$ cat src/rtl/mem_arbiter.sv
// mem_arbiter: shares one RAM port between instruction fetch and data access.
// Data has priority but alternates with fetch under contention; RAM ERROR
// responses are retried after a short idle gap and counted.
module mem_arbiter #(
    parameter int unsigned RETRY_GAP = 1
) (
    input  logic        CLK,
    input  logic        nRST,
    input  logic        iREN,
    input  logic [31:0] iaddr,
    output logic        iwait,
    output logic [31:0] iload,
    input  logic        dREN,
    input  logic        dWEN,
    input  logic [31:0] daddr,
    input  logic [31:0] dstore,
    output logic        dwait,
    output logic [31:0] dload,
    output logic        ramREN,
    output logic        ramWEN,
    output logic [31:0] ramaddr,
    output logic [31:0] ramstore,
    input  logic [31:0] ramload,
    input  logic [1:0]  ramstate,
    output logic [7:0]  errcnt
);

    localparam int unsigned CW = 3;
    localparam int unsigned EW = 8;

    localparam logic [1:0] RS_ACCESS = 2'b10;
    localparam logic [1:0] RS_ERROR  = 2'b11;

    typedef enum logic [1:0] {
        IDLE  = 2'b00,
        DATA  = 2'b01,
        INSTR = 2'b10,
        RETRY = 2'b11
    } state_e;

    state_e        state_q, state_d;
    logic          last_d_q, last_d_d;
    logic          owner_d_q, owner_d_d;
    logic [CW-1:0] retry_q, retry_d;
    logic [EW-1:0] errcnt_q, errcnt_d;

    logic dreq;
    logic is_access;
    logic is_error;
    logic owner_req;

    assign dreq      = dREN | dWEN;
    assign is_access = (ramstate == RS_ACCESS);
    assign is_error  = (ramstate == RS_ERROR);
    assign owner_req = owner_d_q ? dreq : iREN;
    assign errcnt    = errcnt_q;

    // Next-state: grant selection, completion, error retry and abort
    always_comb begin
        state_d   = state_q;
        last_d_d  = last_d_q;
        owner_d_d = owner_d_q;
        retry_d   = retry_q;
        errcnt_d  = errcnt_q;
        unique case (state_q)
            IDLE: begin
                if (dreq && (!iREN || !last_d_q)) begin
                    state_d = DATA;
                end else if (iREN) begin
                    state_d = INSTR;
                end
            end
            DATA: begin
                if (is_error && (errcnt_q != {EW{1'b1}})) begin
                    errcnt_d = errcnt_q + EW'(1);
                end
                if (!dreq) begin
                    state_d = IDLE;
                end else if (is_access) begin
                    state_d  = IDLE;
                    last_d_d = 1'b1;
                end else if (is_error) begin
                    state_d   = RETRY;
                    owner_d_d = 1'b1;
                    retry_d   = '0;
                end
            end
            INSTR: begin
                if (is_error && (errcnt_q != {EW{1'b1}})) begin
                    errcnt_d = errcnt_q + EW'(1);
                end
                if (!iREN) begin
                    state_d = IDLE;
                end else if (is_access) begin
                    state_d  = IDLE;
                    last_d_d = 1'b0;
                end else if (is_error) begin
                    state_d   = RETRY;
                    owner_d_d = 1'b0;
                    retry_d   = '0;
                end
            end
            RETRY: begin
                if (!owner_req) begin
                    state_d = IDLE;
                    retry_d = '0;
                end else if (retry_q == CW'(RETRY_GAP - 1)) begin
                    state_d = owner_d_q ? DATA : INSTR;
                    retry_d = '0;
                end else begin
                    retry_d = retry_q + CW'(1);
                end
            end
            default: state_d = IDLE;
        endcase
    end

    // State and bookkeeping registers
    always_ff @(posedge CLK or negedge nRST) begin
        if (!nRST) begin
            state_q   <= IDLE;
            last_d_q  <= 1'b0;
            owner_d_q <= 1'b0;
            retry_q   <= '0;
            errcnt_q  <= '0;
        end else begin
            state_q   <= state_d;
            last_d_q  <= last_d_d;
            owner_d_q <= owner_d_d;
            retry_q   <= retry_d;
            errcnt_q  <= errcnt_d;
        end
    end

    // RAM strobes and requester wait/load, decoded from the granted state
    always_comb begin
        ramREN   = 1'b0;
        ramWEN   = 1'b0;
        ramaddr  = '0;
        ramstore = '0;
        iwait    = 1'b1;
        dwait    = 1'b1;
        iload    = '0;
        dload    = '0;
        unique case (state_q)
            DATA: begin
                ramaddr  = daddr;
                ramstore = dstore;
                ramWEN   = dWEN;
                ramREN   = ~dWEN;
                if (dreq && is_access) begin
                    dwait = 1'b0;
                    dload = ramload;
                end
            end
            INSTR: begin
                ramREN  = 1'b1;
                ramaddr = iaddr;
                if (iREN && is_access) begin
                    iwait = 1'b0;
                    iload = ramload;
                end
            end
            default: ;
        endcase
    end

endmodule
$ cat config.mk
export PLATFORM = ihp-sg13g2
export DESIGN_NAME = mem_arbiter
export DESIGN_NICKNAME = d
export VERILOG_FILES = /design/src/rtl/mem_arbiter.sv
export SDC_FILE = /design/constraint.sdc
export NUM_CORES = 1
export LEC_CHECK = 0
export BUFFER_PORTS_ARGS = -buffer_cell sg13g2_buf_1
export CAP_MARGIN = 20
export CORE_MARGIN = 20
export CORE_UTILIZATION = 34
export DETAILED_ROUTE_END_ITERATION = 12
export GPL_ROUTABILITY_DRIVEN = 0
export PLACE_DENSITY = 0.83
export SLEW_MARGIN = 5
export SYNTH_ARGS = -nofsm -noshare
export SYNTH_HDL_FRONTEND = slang
export SYNTH_SLANG_ARGS = --single-unit
export TNS_END_PERCENT = 100
$ cat constraint.sdc
create_clock -name CLK -period 1.2 [get_ports CLK]
set_clock_uncertainty 0.15 [all_clocks]
set_input_delay 0.18 -clock CLK [delete_from_list [all_inputs] [get_ports CLK]]
set_output_delay 0.18 -clock CLK [all_outputs]
set_load 0.005 [all_outputs]
$ cat ihp-sg13g2_excerpts/config.mk
# From ihp-sg13g2/config.mk (excerpt)
# A value set with ?= is a default, which the design's own settings replace.
export DONT_USE_CELLS += \
sg13g2_lgcp_1 \
sg13g2_sighold \
sg13g2_slgcp_1 \
sg13g2_dfrbp_2
export IO_PLACER_V ?= Metal2
export IO_PLACER_H ?= Metal3
export CORE_MARGIN ?= 17.5
export PLACE_DENSITY ?= 0.65
export MIN_ROUTING_LAYER    ?= Metal2
export MAX_ROUTING_LAYER    ?= Metal5
$ cat ihp-sg13g2_excerpts/tech.lef
# From ihp-sg13g2/lef/sg13g2_tech.lef (excerpt)
LAYER Metal2
  TYPE ROUTING ;
  DIRECTION VERTICAL ;
  PITCH 0.48 ;
  WIDTH 0.20 ;
END Metal2
LAYER Metal3
  TYPE ROUTING ;
  DIRECTION HORIZONTAL ;
  PITCH 0.42 ;
  WIDTH 0.20 ;
END Metal3
LAYER Metal4
  TYPE ROUTING ;
  DIRECTION VERTICAL ;
  PITCH 0.48 ;
  WIDTH 0.20 ;
END Metal4
LAYER Metal5
  TYPE ROUTING ;
  DIRECTION HORIZONTAL ;
  PITCH 0.42 ;
  WIDTH 0.20 ;
END Metal5
# From ihp-sg13g2/lef/sg13g2_stdcell.lef (excerpt)
SITE CoreSite
  CLASS CORE ;
  SIZE 0.48 BY 3.78 ;
END CoreSite
$ cat ihp-sg13g2_excerpts/setRC.tcl
# From ihp-sg13g2/setRC.tcl (excerpt)
# kohm/um and pF/um, for estimates until the routed wires are extracted.
set_layer_rc -layer Metal2 -resistance 2.53519E-03 -capacitance 1.69121E-04
set_layer_rc -layer Metal3 -resistance 1.54329E-03 -capacitance 1.82832E-04
set_layer_rc -layer Metal4 -resistance 6.31424E-04 -capacitance 1.66454E-04
set_layer_rc -layer Metal5 -resistance 6.84051E-04 -capacitance 8.57431E-05
set_wire_rc -signal -resistance 2.07259E-03 -capacitance 1.73072E-04
set_wire_rc -clock -resistance 2.48603E-03 -capacitance 1.44812E-04
$ cat ihp-sg13g2_excerpts/cells.lib
/* An excerpt, not the whole library; the values are those that the flow read. It holds, for a
   selection of cell families, the type with the most total area after synthesis (run 1). Some cells
   of the worst setup path after layout (run 1) are included. Delay tables are given for some arcs
   of that path, cut to the rows and columns near its slews and loads. The other tables are samples,
   cut to their first index points. Other cells, attributes and tables are omitted. */
/* ihp-sg13g2/lib/sg13g2_stdcell_typ_1p20V_25C.lib */
library (sg13g2_stdcell_typ_1p20V_25C) {
  delay_model : table_lookup;
  capacitive_load_unit (1,pf);
  leakage_power_unit : "1pW";
  time_unit : "1ns";
  voltage_unit : "1V";
  nom_temperature : 25;
  nom_voltage : 1.2;
  operating_conditions (sg13g2_stdcell_typ_1p20V_25C) {
    process : 1;
    temperature : 25;
    voltage : 1.2;
  }
  power_lut_template (POWER_7x7ds1) {
    variable_1 : input_transition_time;
    variable_2 : total_output_net_capacitance;
  }
  lu_table_template (TIMING_DELAY_7x7ds1) {
    variable_1 : input_net_transition;
    variable_2 : total_output_net_capacitance;
  }
  power_lut_template (passive_POWER_7x1ds1) {
    variable_1 : input_transition_time;
  }
  cell (sg13g2_a22oi_1) {
    area : 10.8486;
    cell_leakage_power : 138.865;
    pin (Y) {
      direction : "output";
      function : "!((A1*A2)+(B1*B2))";
      max_capacitance : 0.3;
    }
    pin (A1) {
      direction : "input";
      capacitance : 0.00310361;
    }
    pin (A2) {
      direction : "input";
      capacitance : 0.00309569;
    }
    pin (B1) {
      direction : "input";
      capacitance : 0.00303787;
    }
    pin (B2) {
      direction : "input";
      capacitance : 0.00301539;
    }
  }
  cell (sg13g2_and2_1) {
    area : 9.072;
    cell_leakage_power : 137.61;
    pin (X) {
      direction : "output";
      function : "(A*B)";
      max_capacitance : 0.3;
      timing () {
        related_pin : "A";
        timing_sense : positive_unate;
        timing_type : combinational;
        cell_rise (TIMING_DELAY_7x7ds1) {
          index_1 ("0.0186, 0.0966");
          index_2 ("0.001, 0.0234, 0.039");
          values ( \
            "0.0662975, 0.135082, 0.178785", \
            "0.0984872, 0.168245, 0.211872" \
          );
        }
      }
      internal_power () {
        related_pin : "B";
        rise_power (POWER_7x7ds1) {
          index_1 ("0.0186, 0.0966");
          index_2 ("0.001, 0.0234, 0.039");
          values ( \
            "0.00794628, 0.00835555, 0.00835794", \
            "0.00769558, 0.00806195, 0.00815991" \
          );
        }
      }
    }
    pin (A) {
      direction : "input";
      capacitance : 0.00254256;
    }
    pin (B) {
      direction : "input";
      capacitance : 0.00253612;
    }
  }
  cell (sg13g2_buf_16) {
    area : 45.36;
    pin (X) {
      direction : "output";
      function : "A";
      max_capacitance : 4.8;
      timing () {
        related_pin : "A";
        timing_sense : positive_unate;
        timing_type : combinational;
        cell_rise (TIMING_DELAY_7x7ds1) {
          index_1 ("0.0186, 0.0966, 0.174");
          index_2 ("0.001, 0.3744");
          values ( \
            "0.0559696, 0.129942", \
            "0.09361, 0.168776", \
            "0.118026, 0.195208" \
          );
        }
      }
    }
    pin (A) {
      direction : "input";
      capacitance : 0.0170499;
    }
  }
  cell (sg13g2_buf_2) {
    area : 9.072;
    pin (X) {
      direction : "output";
      function : "A";
      max_capacitance : 0.6;
      timing () {
        related_pin : "A";
        timing_sense : positive_unate;
        timing_type : combinational;
        cell_rise (TIMING_DELAY_7x7ds1) {
          index_1 ("0.0186, 0.0966, 0.174");
          index_2 ("0.001, 0.0468");
          values ( \
            "0.0560683, 0.126202", \
            "0.0935084, 0.164723", \
            "0.117733, 0.190429" \
          );
        }
      }
    }
    pin (A) {
      direction : "input";
      capacitance : 0.00261926;
    }
  }
  cell (sg13g2_buf_8) {
    area : 23.5872;
    pin (X) {
      direction : "output";
      function : "A";
      max_capacitance : 2.4;
      timing () {
        related_pin : "A";
        timing_sense : positive_unate;
        timing_type : combinational;
        cell_rise (TIMING_DELAY_7x7ds1) {
          index_1 ("0.0186, 0.0966");
          index_2 ("0.001, 0.1872, 0.312");
          values ( \
            "0.0558704, 0.128711, 0.172578", \
            "0.0936785, 0.167695, 0.211413" \
          );
        }
      }
    }
    pin (A) {
      direction : "input";
      capacitance : 0.00856578;
    }
  }
  cell (sg13g2_dfrbpq_1) {
    area : 48.9888;
    cell_leakage_power : 510.516;
    pin (Q) {
      direction : "output";
      function : "IQ";
      max_capacitance : 0.3;
    }
    pin (CLK) {
      direction : "input";
      capacitance : 0.00276968;
      internal_power () {
        rise_power (passive_POWER_7x1ds1) {
          index_1 ("0.0186, 0.0966, 0.174");
          values ( \
            "0.0110468, 0.0106605, 0.0106869" \
          );
        }
      }
    }
    pin (D) {
      direction : "input";
      capacitance : 0.00141962;
    }
    pin (RESET_B) {
      direction : "input";
      capacitance : 0.00508666;
    }
    ff (IQ,IQN) {
      clear : "RESET_B'";
      clocked_on : "CLK";
      next_state : "D";
    }
  }
  cell (sg13g2_dfrbpq_2) {
    area : 50.8032;
    pin (Q) {
      direction : "output";
      function : "IQ";
      max_capacitance : 0.6;
      timing () {
        related_pin : "CLK";
        timing_sense : non_unate;
        timing_type : rising_edge;
        cell_fall (TIMING_DELAY_7x7ds1) {
          index_1 ("0.0186, 0.0966");
          index_2 ("0.001, 0.0468, 0.078");
          values ( \
            "0.166796, 0.229169, 0.264228", \
            "0.204373, 0.266674, 0.301771" \
          );
        }
      }
    }
    pin (CLK) {
      direction : "input";
      capacitance : 0.00277906;
    }
    pin (D) {
      direction : "input";
      capacitance : 0.00142328;
    }
    pin (RESET_B) {
      direction : "input";
      capacitance : 0.00513072;
    }
    ff (IQ,IQN) {
      clear : "RESET_B'";
      clocked_on : "CLK";
      next_state : "D";
    }
  }
  cell (sg13g2_inv_1) {
    area : 5.4432;
    cell_leakage_power : 63.0032;
    pin (Y) {
      direction : "output";
      function : "!(A)";
      max_capacitance : 0.3;
    }
    pin (A) {
      direction : "input";
      capacitance : 0.00286745;
    }
  }
  cell (sg13g2_nand2b_2) {
    area : 14.5152;
    pin (Y) {
      direction : "output";
      function : "!(!A_N*B)";
      max_capacitance : 0.6;
      timing () {
        related_pin : "A_N";
        timing_sense : positive_unate;
        timing_type : combinational;
        cell_fall (TIMING_DELAY_7x7ds1) {
          index_1 ("0.0186, 0.0966, 0.174");
          index_2 ("0.001, 0.0468");
          values ( \
            "0.0842136, 0.188233", \
            "0.122387, 0.226631", \
            "0.148539, 0.254066" \
          );
        }
      }
    }
    pin (A_N) {
      direction : "input";
      capacitance : 0.00219968;
    }
    pin (B) {
      direction : "input";
      capacitance : 0.00561566;
    }
  }
  cell (sg13g2_nor3_2) {
    area : 16.3296;
    pin (Y) {
      direction : "output";
      function : "!(A+B+C)";
      max_capacitance : 0.6;
      timing () {
        related_pin : "B";
        timing_sense : negative_unate;
        timing_type : combinational;
        cell_rise (TIMING_DELAY_7x7ds1) {
          index_1 ("0.0186, 0.0966");
          index_2 ("0.001, 0.0468, 0.078");
          values ( \
            "0.0646975, 0.269395, 0.406645", \
            "0.0892436, 0.298488, 0.43628" \
          );
        }
      }
    }
    pin (A) {
      direction : "input";
      capacitance : 0.00575969;
    }
    pin (B) {
      direction : "input";
      capacitance : 0.0057518;
    }
    pin (C) {
      direction : "input";
      capacitance : 0.00557185;
    }
  }
}
* Use of the excerpt's cells after synthesis (run 1)
** Cells by type
- and2_1 :: count 99, area of all instances 898.1 um^2
- dfrbpq_1 :: count 15, area of all instances 734.8 um^2
- a22oi_1 :: count 33, area of all instances 358.0 um^2
- inv_1 :: count 36, area of all instances 196.0 um^2
- buf_8 :: count 4, area of all instances 94.3 um^2
- buf_2 :: count 7, area of all instances 63.5 um^2
- nor3_2 :: count 2, area of all instances 32.7 um^2
- nand2b_2 :: count 1, area of all instances 14.5 um^2
- other types (21) :: count 76, area of all instances 742.1 um^2
- all cells :: count 273, area of all instances 3134.0 um^2

* Slew, load and delay along the final worst setup path (run 1)
With extracted wires. A load is pins plus wire; the timer also models wire resistance, so a delay can differ from the table's value at that load.
** Launch
- Kind :: flip-flop to output port
- Launch clock arrival :: 0.1770 ns
** Arc by arc
- dfrbpq_2 :: arc CLK -> Q, edges rise -> fall, input wire delay 0.0000 ns, input transition 0.0345 ns, output load 0.0217 pF, cell delay 0.2024 ns
- nand2b_2 :: arc A_N -> Y, edges fall -> fall, input wire delay 0.0003 ns, input transition 0.0458 ns, output load 0.0138 pF, cell delay 0.1265 ns
- nor3_2 :: arc B -> Y, edges fall -> rise, input wire delay 0.0002 ns, input transition 0.0579 ns, output load 0.0114 pF, cell delay 0.1240 ns
- buf_2 :: arc A -> X, edges rise -> rise, input wire delay 0.0002 ns, input transition 0.1102 ns, output load 0.0108 pF, cell delay 0.1129 ns
- buf_8 :: arc A -> X, edges rise -> rise, input wire delay 0.0001 ns, input transition 0.0363 ns, output load 0.0399 pF, cell delay 0.0794 ns
- buf_16 :: arc A -> X, edges rise -> rise, input wire delay 0.0008 ns, input transition 0.0327 ns, output load 0.0371 pF, cell delay 0.0699 ns
- and2_1 :: arc A -> X, edges rise -> rise, input wire delay 0.0001 ns, input transition 0.0235 ns, output load 0.0056 pF, cell delay 0.0824 ns
- buf_2 :: arc A -> X, edges rise -> rise, input wire delay 0.0001 ns, input transition 0.0355 ns, output load 0.0097 pF, cell delay 0.0775 ns
** End of the path
- Arrival :: 1.0540 ns
- Data required time :: 0.8700 ns
- Path slack :: -0.1840 ns

==> results of run 1 <==
## layout by cell type, fill, tap and decap left out, drive strengths merged
cell	count
o21ai	8
nor2b	2
xnor2	4
and2	100
nand2b	6
nor4	1
or2	4
nor3	7
a21o	3
buf	355
nand3	3
inv	37
mux2	3
nand2	10
nor2	7
a22oi	33
and4	1
xor2	2
a21oi	7
dfrbpq	15
nand4	2
## per-layer routing
layer	wire length (um)	vias up	global-route usage [%]	share of wire [%]
Metal4	1085	0	0.05168	6.4
Metal2	7871	1432	30.05	46
Metal3	8111	169	18.36	48
Metal5	0	-	0	0
Metal1	-	1570	-	-
## critical path, cell delays in order, from the launching register on
cell      delay, ps
dfrbpq_2        200
nand2b_2        130
nor3_2          120
buf_2           110
buf_8            80
buf_16           70
and2_1           80
buf_2            80
## through the flow
step	util (%)	hold slack, ps
after floorplan	-	126.7
after global placement	63.51	130.4
after detailed placement	63.51	146.2
after CTS	72.61	159.1
after global routing	75.25	174.4
final	75.25	152.4
## final cells by class
cell class	count	area, um2	share of cell area (%)
Clock buffer	5	72.58	1.113
Clock inverter	1	5.443	0.08347
Inverter	36	201.4	3.088
Multi-Input combinational cell	203	2016	30.91
Sequential cell	15	738.5	11.32
Timing Repair Buffer	350	3487	53.48
## power by group through the flow
stage                     logic, mW  clock network, mW  registers (mW)
after floorplan                1.04                  0           0.988
after global placement         2.00                  0            1.01
after detailed placement       2.07                  0            1.01
after CTS                      2.86              0.283            1.01
after global routing           3.37              0.298            1.01
final                          3.15              0.274           0.990
## cell families after synthesis
family | after synthesis | share of synthesized area (%)
flip-flops | 15 | 23.45
multiplexers | 3 | 1.737
buffers and inverters | 55 | 13.37
AND/OR/NAND/NOR | 143 | 41.68
AO/OA/AOI/OAI | 51 | 16.98
XOR/XNOR | 6 | 2.779
## sequential cells by signal (all words and copies together) (netlist names)
| name | flops |
|---|---|
| owner_d_q | 1 |
| last_d_q | 1 |
| retry_q | 3 |
| state_q | 2 |
| errcnt | 8 |
## final timing paths
kind                       cells after the start                      to              startpoint
min reg2reg                                    1   errcnt[3]$_DFFE_PN0P_   errcnt[3]$_DFFE_PN0P_
min in group asynchronous                      1   errcnt[4]$_DFFE_PN0P_                    nRST
max                                            7               dload[28]  state_q[1]$_DFFE_PN0P_
min                                            1   errcnt[3]$_DFFE_PN0P_   errcnt[3]$_DFFE_PN0P_
max in group asynchronous                      2   owner_d_q$_DFFE_PN0P_                    nRST
max reg2reg                                    9  state_q[0]$_DFFE_PN0P_  state_q[1]$_DFFE_PN0P_
## timing repair
item	CTS	global route
pin swaps	52	28
gates cloned	0	0
setup endpoints to repair	133	146
resized for setup	122	27
setup buffers	16	10
==> summary by stage, run 1 <==
Run status
The flow ran to the end, but the final reports show violations. The checks that failed: negative setup slack.

Timing
Setup violations remaining at the end of the flow were counted as 133. At the pin with the least slew margin, the transition time is 233.9 ps. The setup TNS after final layout is -13510 ps. The number of max-fanout violations in the final report is 0.

The minimum clock period after layout is 1384 ps. The worst pin sits at a relative slew slack of 90.67%. Setup slack on the critical path of the routed design comes to -184.0 ps.

The maximum clock frequency is 0.7226 GHz. The final number of max-transition violations is 0. The number of failing hold endpoints at the final stage is 0. Setup repair after global routing could not meet its margin everywhere.

Dividing the final minimum period by the clock period gives 115.3%.

Synth
The register area share after synthesis is 23.45%. The cell count after synthesis came out at 273. The post-synthesis register bit count is 15. The portion of synthesized cell area occupied by the leading cell type is 28.66%.

The synthesized area per cell is 11.48 um2. After synthesis, the netlist uses 29 different library cells. Ranked by instance count, the synthesized netlist is headed by 99 x and2_1, 36 x inv_1, 33 x a22oi_1, 15 x dfrbpq_1, 10 x nand2_1.

Among all cell types in the netlist, the one instantiated most often is and2_1. The top cell type by total area after synthesis is and2_1. The cell area that synthesis handed to floorplanning was 0.003135 mm2. The synthesized net count is 408. The most used flip-flop cell after synthesis is dfrbpq_1. For this run, the number of Yosys warnings is 1. Sorting the synthesized cells by area gives the leading types as and2_1 29%, dfrbpq_1 23%, a22oi_1 11%.

Clock tree
TritonCTS built the clock tree. The clock passes through at most 2 buffers. Hold repair after CTS inserted 0 buffers. At the later pin of the worst-skew pair, clock insertion delay measures 180 ps. CTS built an H-tree with a depth of 2. CTS placed an instance of buf_4 at the clock tree root. After clock tree synthesis, the clock-pin slew on the worst setup and hold paths is 40 ps. The number of clock buffers inserted by TritonCTS is 5.

The clock net in this run drives a total of 15 sinks.

Cells and area
Once layout is done, the placed cells without fillers occupy 0.006521 mm2. The fraction of final layout cells sized beyond drive strength 1 is 22.62%. For this run, the number of standard cells in the final layout without fillers is 610. The net count of the finished layout is 746. The layout has 378 filler cells. Compared with the post-synthesis result, the final layout area differs by 108.0%. The repair_antennas step left the layout with diodes totalling 0.

Drt
The final wirelength is 17070 um. After the first detailed-routing iteration, the DRC count stood at 184. The first detailed-routing pass ran for 4 iterations. Dividing the detail-routed via count by the number of cells gives 5.198. Once detail routing completed, the nets flagged for antenna violations numbered 0. In the routed design, unresolved DRC markers number 0. After detailed routing, the average wire length per cell comes to 27.98 um. The total via count in the routed design is 3171.

Power
The clock network accounts for 6.2% of the total power. Net switching is 33.85% of the power. Internal power comes to 2.921 mW. In this run the static leakage power is 205.1 nW. Of the total power, combinational logic draws 71.4%. The power spent charging and discharging nets is 1.495 mW. The peak ir drop on the vdd network is 12800 uV. The ratio of total power to cell area is 677.1 mW/mm2.

Per report_power, the sequential group accounts for 22.4% of the total. Summing internal, switching and leakage power gives 4.416 mW.

Placement
Timing analysis after detailed placement gives a worst setup slack of -59.34 ps. Once placement finished, the instance area stood at 0.005503 mm2. The port buffer count is 274.

Detailed placement ended at an HPWL of 14030 um. After detailed placement, the design holds a cell count of 582.

Die
The die covers 0.01850 mm2. The number of tap cells inserted is 0. The horizontal extent of the die is 136.0 um. The initial utilization of the core area, before any placement, comes to 36.18%. After floorplanning, the core was divided into 24 placement rows. The I/O pin total is 275. The floorplan step set the die height to 136.0 um. The core region is 0.008666 mm2.

Global routing
Global routing used 11.77% of the available tracks. The wire length of the first global-routing pass is 23310 um. The maximum number of pins on one net before global-route repair is 9. The number of antenna violations at the first check in global routing came to 0. The via count of the first global-routing pass is 2969. The total overflow left after global routing is 0.

Flow run
The number of max-cap violations is 0.

Critical path
Along the worst path, the maximum fanout reaches 7. The worst setup path is launched from a flip-flop. At the worst endpoint, the arrival time is 1050 ps.

The worst setup path is captured at an output port. Data on the critical path is required at its endpoint by 870 ps. The worst setup path is of the flip-flop to output port kind. Across all register-to-register paths, the minimum setup slack is -130 ps.

Min path
The worst min-delay path category is flip-flop to flip-flop.
(Power assumes the default switching activity.)
==> run 2: changes to the inputs <==
- SLEW_MARGIN: 5 -> 20
- TNS_END_PERCENT: 100 -> 30
==> summary by stage, run 2 (synthesized netlist as in run 1, its figures left out) <==
Die
The core box area is 0.008666 mm2 (unchanged). The I/O pin total was 275 (unchanged). The initial cell density of the core is 36.18% (unchanged). The overall die area is 0.01850 mm2 (unchanged).

The number of tap cells inserted was 0 (unchanged). The horizontal extent of the die is 136.0 um (unchanged). The number of cell rows is 24 (unchanged).

The floorplan die height is 136.0 um (unchanged).

Critical path
The stage delay of the slowest cell on the critical path came to 210 ps (about the same). In this run the worst setup path begins at state_q[1]$_DFFE_PN0P_. The maximum net fanout on the critical path is 5 (-2). The critical path goes through buf_1 > nor2b_2 > buf_1 > buf_1 > buf_1 > a22oi_1 > nor2_2 > a21oi_1 > o21ai_1. The master of the slowest instance on the critical path is dfrbpq_2. Broken down by cell family, the worst path's largest delay share belongs to buffers and inverters. The most used cell along the critical path is buf_1.

The worst reg2reg path depth was 9 (unchanged). The kind of capture point of the worst setup path is a flip-flop. The worst flop-to-flop path endpoint is state_q[0]$_DFFE_PN0P_. STA classifies the critical path startpoint as a flip-flop. The reg2reg setup slack is -160 ps (-30 ps). The data required time of the worst path is 1100 ps (+230 ps). The buffers plus inverters on the worst setup path is 4 (unchanged). The critical path is of the flip-flop to flip-flop type. The critical path data arrival time is 1260 ps (+210 ps). The reg-to-reg critical path startpoint is state_q[1]$_DFFE_PN0P_.

Timing
The worst hold slack is 155.9 ps (+3.588 ps). The number of max-fanout violations in the final report is 0 (unchanged). The slew at the pin closest to its max-slew limit is 232.1 ps (-1.796 ps). The post-route clock period utilization is 113.4% (-1.9 points). The final number of max-transition violations is 0 (unchanged).

The worst-case headroom to the max-slew limit is 90.74% (about the same). The final setup violation count came to 134 (+0.75%). Setup repair after global routing could not meet its margin everywhere.

The number of failing hold endpoints at the final stage was 0 (unchanged). The worst-case setup margin in the final layout is -160.9 ps (+23.06 ps). The maximum clock frequency is 0.7348 GHz (+1.7%). The minimum clock period after layout is 1361 ps (-23.06 ps).

Clock tree
The number of sinks handled by clock tree synthesis came to 15 (unchanged). The maximum root-to-sink buffer count is 2 (unchanged). The TritonCTS clock tree is built. The clock transition at the registers of the reported paths came to 40 ps (about the same).

The clock root buffer master is buf_4. The number of clock buffers inserted by TritonCTS is 5 (unchanged). The cts-stage hold buffer count is 0 (unchanged).

The latest clock arrival within the worst-skew pair is 180 ps (about the same). The H-tree depth is 2 (unchanged).

Cells and area
The area of combinational cells with multiple inputs is 0.002009 mm2 (-0.36%). In the layout the commonest cells are 225 x buf_1, 99 x and2_1, 95 x buf_2. The fraction of final layout cells sized beyond drive strength 1 is 23.10% (+0.48 points). The total number of nets in the final design came to 742 (-0.54%).

The number of fillers in the final layout came to 401 (+6.1%). The flip-flop count of the largest register, all copies and words added is 8 (unchanged). The area used by sequential logic in the layout came to 738.5 um2 (unchanged). Relative to the synthesized area, the layout overhead comes to 98.15%. The total inserted antenna cells is 0 (unchanged).

The library cell used most frequently in the layout, excluding fill and tap cells, is buf_1.

Global routing
The leftover overflow at the end of global routing was 0 (unchanged). The maximum number of pins on one net before global-route repair came to 9 (unchanged). The number of antenna violations at the first check in global routing came to 0 (unchanged).

The global routing usage summed across all routing layers was 11.46% (-0.30 points). The via count of the first global-routing pass is 2970 (+0.034%). The wire length of the first global-routing pass is 22640 um (-2.8%).

Power
The leakage power is 215.3 nW (+5.0%). The ratio of total power to cell area was 634.1 mW/mm2 (-6.4%). The total power draw came to 3.940 mW (-11%). The peak ir drop on the vdd network is 9990 uV (-22%).

Placement
The port buffer count is 274 (unchanged). The final HPWL from detailed placement was 14030 um (unchanged).

Drt
The first-iteration detailed-routing DRC count is 182 (-1.1%). The number of detailed-routing iterations run before antenna repair was 4 (unchanged). The post-detailed-route count of antenna-violating nets was 0 (unchanged). The average wire per cell in the routed design is 27.75 um (-0.83%).

The final wirelength is 16820 um (-1.5%). The final routed DRC violation total is 0 (unchanged). The post-detailed-route via-to-cell ratio came to 5.239 (+0.79%). The total via count in the routed design is 3175 (+0.13%).

Run status
The flow ran to the end, but the final reports show violations. The final reports fail on negative setup slack.

Flow run
The number of max-cap violations was 0 (unchanged).

Min path
The worst min-delay path category is flip-flop to flip-flop. The worst hold path cell count was 1 (unchanged). The worst-case hold path end point is errcnt[3]$_DFFE_PN0P_.

The start point of the worst hold path is errcnt[3]$_DFFE_PN0P_.
## run 2: cell count changes in the layout (fill, tap and decap cells not counted)
cell	previous run	this run
buf_1	233	225
nand2_2	2	1
nand2_1	8	9
inv_4	1	0
inv_2	0	1
buf_2	84	95
nor2_1	4	5
buf_8	17	18
buf_16	13	5
nor2_2	3	2
## run 2: area by class of cell
class	instances	share of cell area [%]
clock inverters	1	0.08762
flip-flops and latches	15	11.89
repair buffers	346	51.34
inverters	36	3.183
multi-input cells	203	32.33
clock buffers	5	1.168
## run 2: worst max-delay path by stage
stage / to / slack, ps / cells after the start
4_1_cts: dload[17] / -150 / 6
3_5_place_dp: dload[17] / -60 / 7
3_3_place_gp: ramaddr[21] / 5 / 6
5_1_grt: dload[21] / -210 / 6
6_report: state_q[0]$_DFFE_PN0P_ / -160 / 9
2_1_floorplan: dload[22] / 40 / 5
## run 2: timing repair
action | CTS | global route
pin swaps | 23 | 29
endpoints found under the setup margin | 133 | 143
gates resized for setup | 80 | 49
setup buffers | 12 | 6
## run 2: stage by stage
stage	TNS [ps]	worst slack, ps	instances	area (um2)	util, %
2_1_floorplan	0	35.66	273	3135	-
3_3_place_gp	0	5.089	582	5503	63.51
3_5_place_dp	-1039	-59.34	582	5503	63.51
4_1_cts	-11230	-151.0	600	5993	69.16
5_1_grt	-20100	-208.7	606	6213	71.69
6_report	-12880	-160.9	606	6213	71.69
## run 2: routing by layer
layer | GRT usage [%] | share of wire [%] | routed length [um] | vias to the layer above
Metal1 | - | - | - | 1560
Metal2 | 28.48 | 47 | 7823 | 1457
Metal3 | 18.38 | 48 | 8038 | 155
Metal4 | 0.2067 | 5.6 | 946 | 3
Metal5 | 0 | 0.042 | 7 | -
## run 2: where the power goes
part / total (mW) / switching (mW) / internal [mW]
Sequential: 0.992 / 0.0881 / 0.904
Combinational: 2.67 / 1.21 / 1.46
Clock: 0.276 / 0.121 / 0.155
==> run 3: changes to the inputs <==
- clock period: 1.2 -> 1.4 ns (I/O delays scaled with it)
==> summary by stage, run 3 (synthesized netlist as in run 1, its figures left out) <==
Run status
The flow ran to the end, but the final reports show violations. The final reports fail on negative setup slack.

Timing
The number of failing hold endpoints at the final stage was 0 (unchanged). The worst-case headroom to the max-slew limit was 90.02% (-0.73 points). The final setup violation count is 5 (-96%).

The number of max-fanout violations in the final report was 0 (unchanged). Setup repair after global routing could not meet its margin everywhere. The slew at the pin closest to its max-slew limit is 250.3 ps (+18.20 ps). Derived from the worst setup path, the maximum achievable clock frequency is 0.7104 GHz. The worst-case setup margin in the final layout is -7.730 ps (+153.2 ps).

The worst hold slack is 150.5 ps (-5.467 ps). The final number of max-transition violations was 0 (unchanged). The setup TNS after final layout is -19.75 ps (+12860 ps). Of the available clock period, the critical path in the final layout requires 100.6%.

For the finished layout, the period the worst path requires is 1408 ps.

Clock tree
The TritonCTS clock tree is built. The number of clock buffers inserted by TritonCTS is 5 (unchanged). The latest clock arrival within the worst-skew pair is 180 ps (about the same).

The clock root buffer master is buf_4. The cts-stage hold buffer count is 0 (unchanged). The number of sinks handled by clock tree synthesis is 15 (unchanged). The maximum root-to-sink buffer count was 2 (unchanged). The H-tree depth is 2 (unchanged).

The clock transition at the registers of the reported paths was 40 ps (about the same).

Critical path
The stage delay of the slowest cell on the critical path is 210 ps (about the same). The reg2reg setup slack is 100 ps (+260 ps). The data required time of the worst path is 1040 ps (-60 ps). STA classifies the critical path endpoint as an output port. The slowest stage of the critical path is the dfrbpq_2 cell. The timing startpoint of the critical path is state_q[1]$_DFFE_PN0P_.

The maximum net fanout on the critical path came to 8 (+3). The worst register-to-register path begins at state_q[1]$_DFFE_PN0P_. The worst reg2reg path depth is 7 (-2). The signal on the critical path passes through nand2b_2 > nor3_2 > buf_2 > buf_8 > and2_1 > buf_1. The capture point of the worst path is dload[26].

The critical path data arrival time was 1050 ps (-210 ps). The worst flop-to-flop path endpoint is errcnt[3]$_DFFE_PN0P_. STA classifies the critical path startpoint as a flip-flop.

The critical path in this run is classified as flip-flop to output port.

Die
The number of cell rows is 24 (unchanged). The number of tap cells inserted is 0 (unchanged). The initial cell density of the core was 36.18% (unchanged).

The horizontal extent of the die is 136.0 um (unchanged). The floorplan die height is 136.0 um (unchanged). The overall die area came to 0.01850 mm2 (unchanged). The core box area is 0.008666 mm2 (unchanged). The I/O pin total is 275 (unchanged).

Global routing
The global routing usage summed across all routing layers is 10.61% (-0.85 points). The number of antenna violations at the first check in global routing was 0 (unchanged). The wire length of the first global-routing pass is 21240 um (-6.2%). The maximum number of pins on one net before global-route repair is 9 (unchanged). The via count of the first global-routing pass is 2764 (-6.9%). The leftover overflow at the end of global routing came to 0 (unchanged).

Placement
The final HPWL from detailed placement is 13850 um (-1.3%). The placed cell count is 567 (-2.6%). The port buffer count is 274 (unchanged).

Min path
The worst min-delay path category is flip-flop to flip-flop. The worst hold path cell count is 1 (unchanged).

Drt
The total via count in the routed design is 2913 (-8.3%). The post-detailed-route count of antenna-violating nets is 0 (unchanged). The average wire per cell in the routed design is 26.41 um (-4.8%). The number of detailed-routing iterations run before antenna repair is 4 (unchanged). The final routed DRC violation total came to 0 (unchanged). The first-iteration detailed-routing DRC count is 153 (-16%). The final wirelength is 15450 um (-8.1%). The post-detailed-route via-to-cell ratio came to 4.979 (-5.0%).

Cells and area
The core occupancy in the finished layout came to 65.68% (-6.0 points). From synthesis to final layout, the design area changed by 81.54%. The total inserted antenna cells is 0 (unchanged). The fraction of final layout cells sized beyond drive strength 1 is 10.09% (-13 points). In the layout the commonest cells are 281 x buf_1, 99 x and2_1, 37 x inv_1. The flip-flop count of the largest register, all copies and words added is 8 (unchanged). Leaving out fill and tap cells, the most frequent cell in the layout is buf_1. The total number of nets in the final design came to 721 (-2.8%). The post-route non-filler standard cell count is 585 (-3.5%).

Power
The leakage power is 224.2 nW (+4.1%). The peak ir drop on the vdd network was 8039 uV (-20%). The ratio of total power to cell area is 529.1 mW/mm2 (-17%).

Flow run
The number of max-cap violations came to 0 (unchanged).
[run 3: worst min path at each step]
stage	from	slack, ps	endpoint
floorplan	errcnt[3]$_DFFE_PN0P_	130	errcnt[3]$_DFFE_PN0P_
global placement	errcnt[3]$_DFFE_PN0P_	130	errcnt[3]$_DFFE_PN0P_
detailed placement	errcnt[3]$_DFFE_PN0P_	140	errcnt[3]$_DFFE_PN0P_
CTS	errcnt[3]$_DFFE_PN0P_	150	errcnt[3]$_DFFE_PN0P_
global route	errcnt[3]$_DFFE_PN0P_	170	errcnt[3]$_DFFE_PN0P_
finish	errcnt[3]$_DFFE_PN0P_	150	errcnt[3]$_DFFE_PN0P_
[run 3: per-stage QoR]
step	cell area (um2)	total power, mW	setup slack, ps
3_5_place_dp	5244	2.498	18.20
5_1_grt	5692	3.227	-53.23
6_report	5692	3.011	-7.730
2_1_floorplan	3135	1.740	205.7
4_1_cts	5365	2.767	2.123
3_3_place_gp	5244	2.438	77.02
[run 3: critical path: cells and delay by family (launching register included)]
kind / cells / cell delay (ps)
AND/OR/NAND/NOR: 3 / 370
buffers and inverters: 3 / 310
flip-flops: 1 / 210
[run 3: what timing repair did]
item	4_1_cts	5_1_grt
setup buffers	2	10
pin swaps	0	6
endpoints found under the hold margin	0	0
gates resized for setup	12	50
setup endpoints to repair	105	112
[run 3: final cells by class]
cell class,instances,area [um2]
timing repair buffer,325,2691
fill,478,2974
clock inverter,1,5.443
inverter,36,196.0
sequential,15,738.5
multi-input combinational,203,1989
clock buffer,5,72.58
[run 3: where the power goes]
part	total, mW	internal, mW	switching [mW]
clock	0.233	0.133	0.0998
sequential	0.899	0.784	0.115
combinational	1.88	0.976	0.903
total	3.01	1.89	1.12
[run 3: metal layers]
layer   wire length, um  vias to the layer above  GRT usage [%]
Metal5                3                        -              0
Metal3             7706                       91          17.77
Metal1                -                     1518              -
Metal2             7081                     1302          25.56
Metal4              656                        2              0
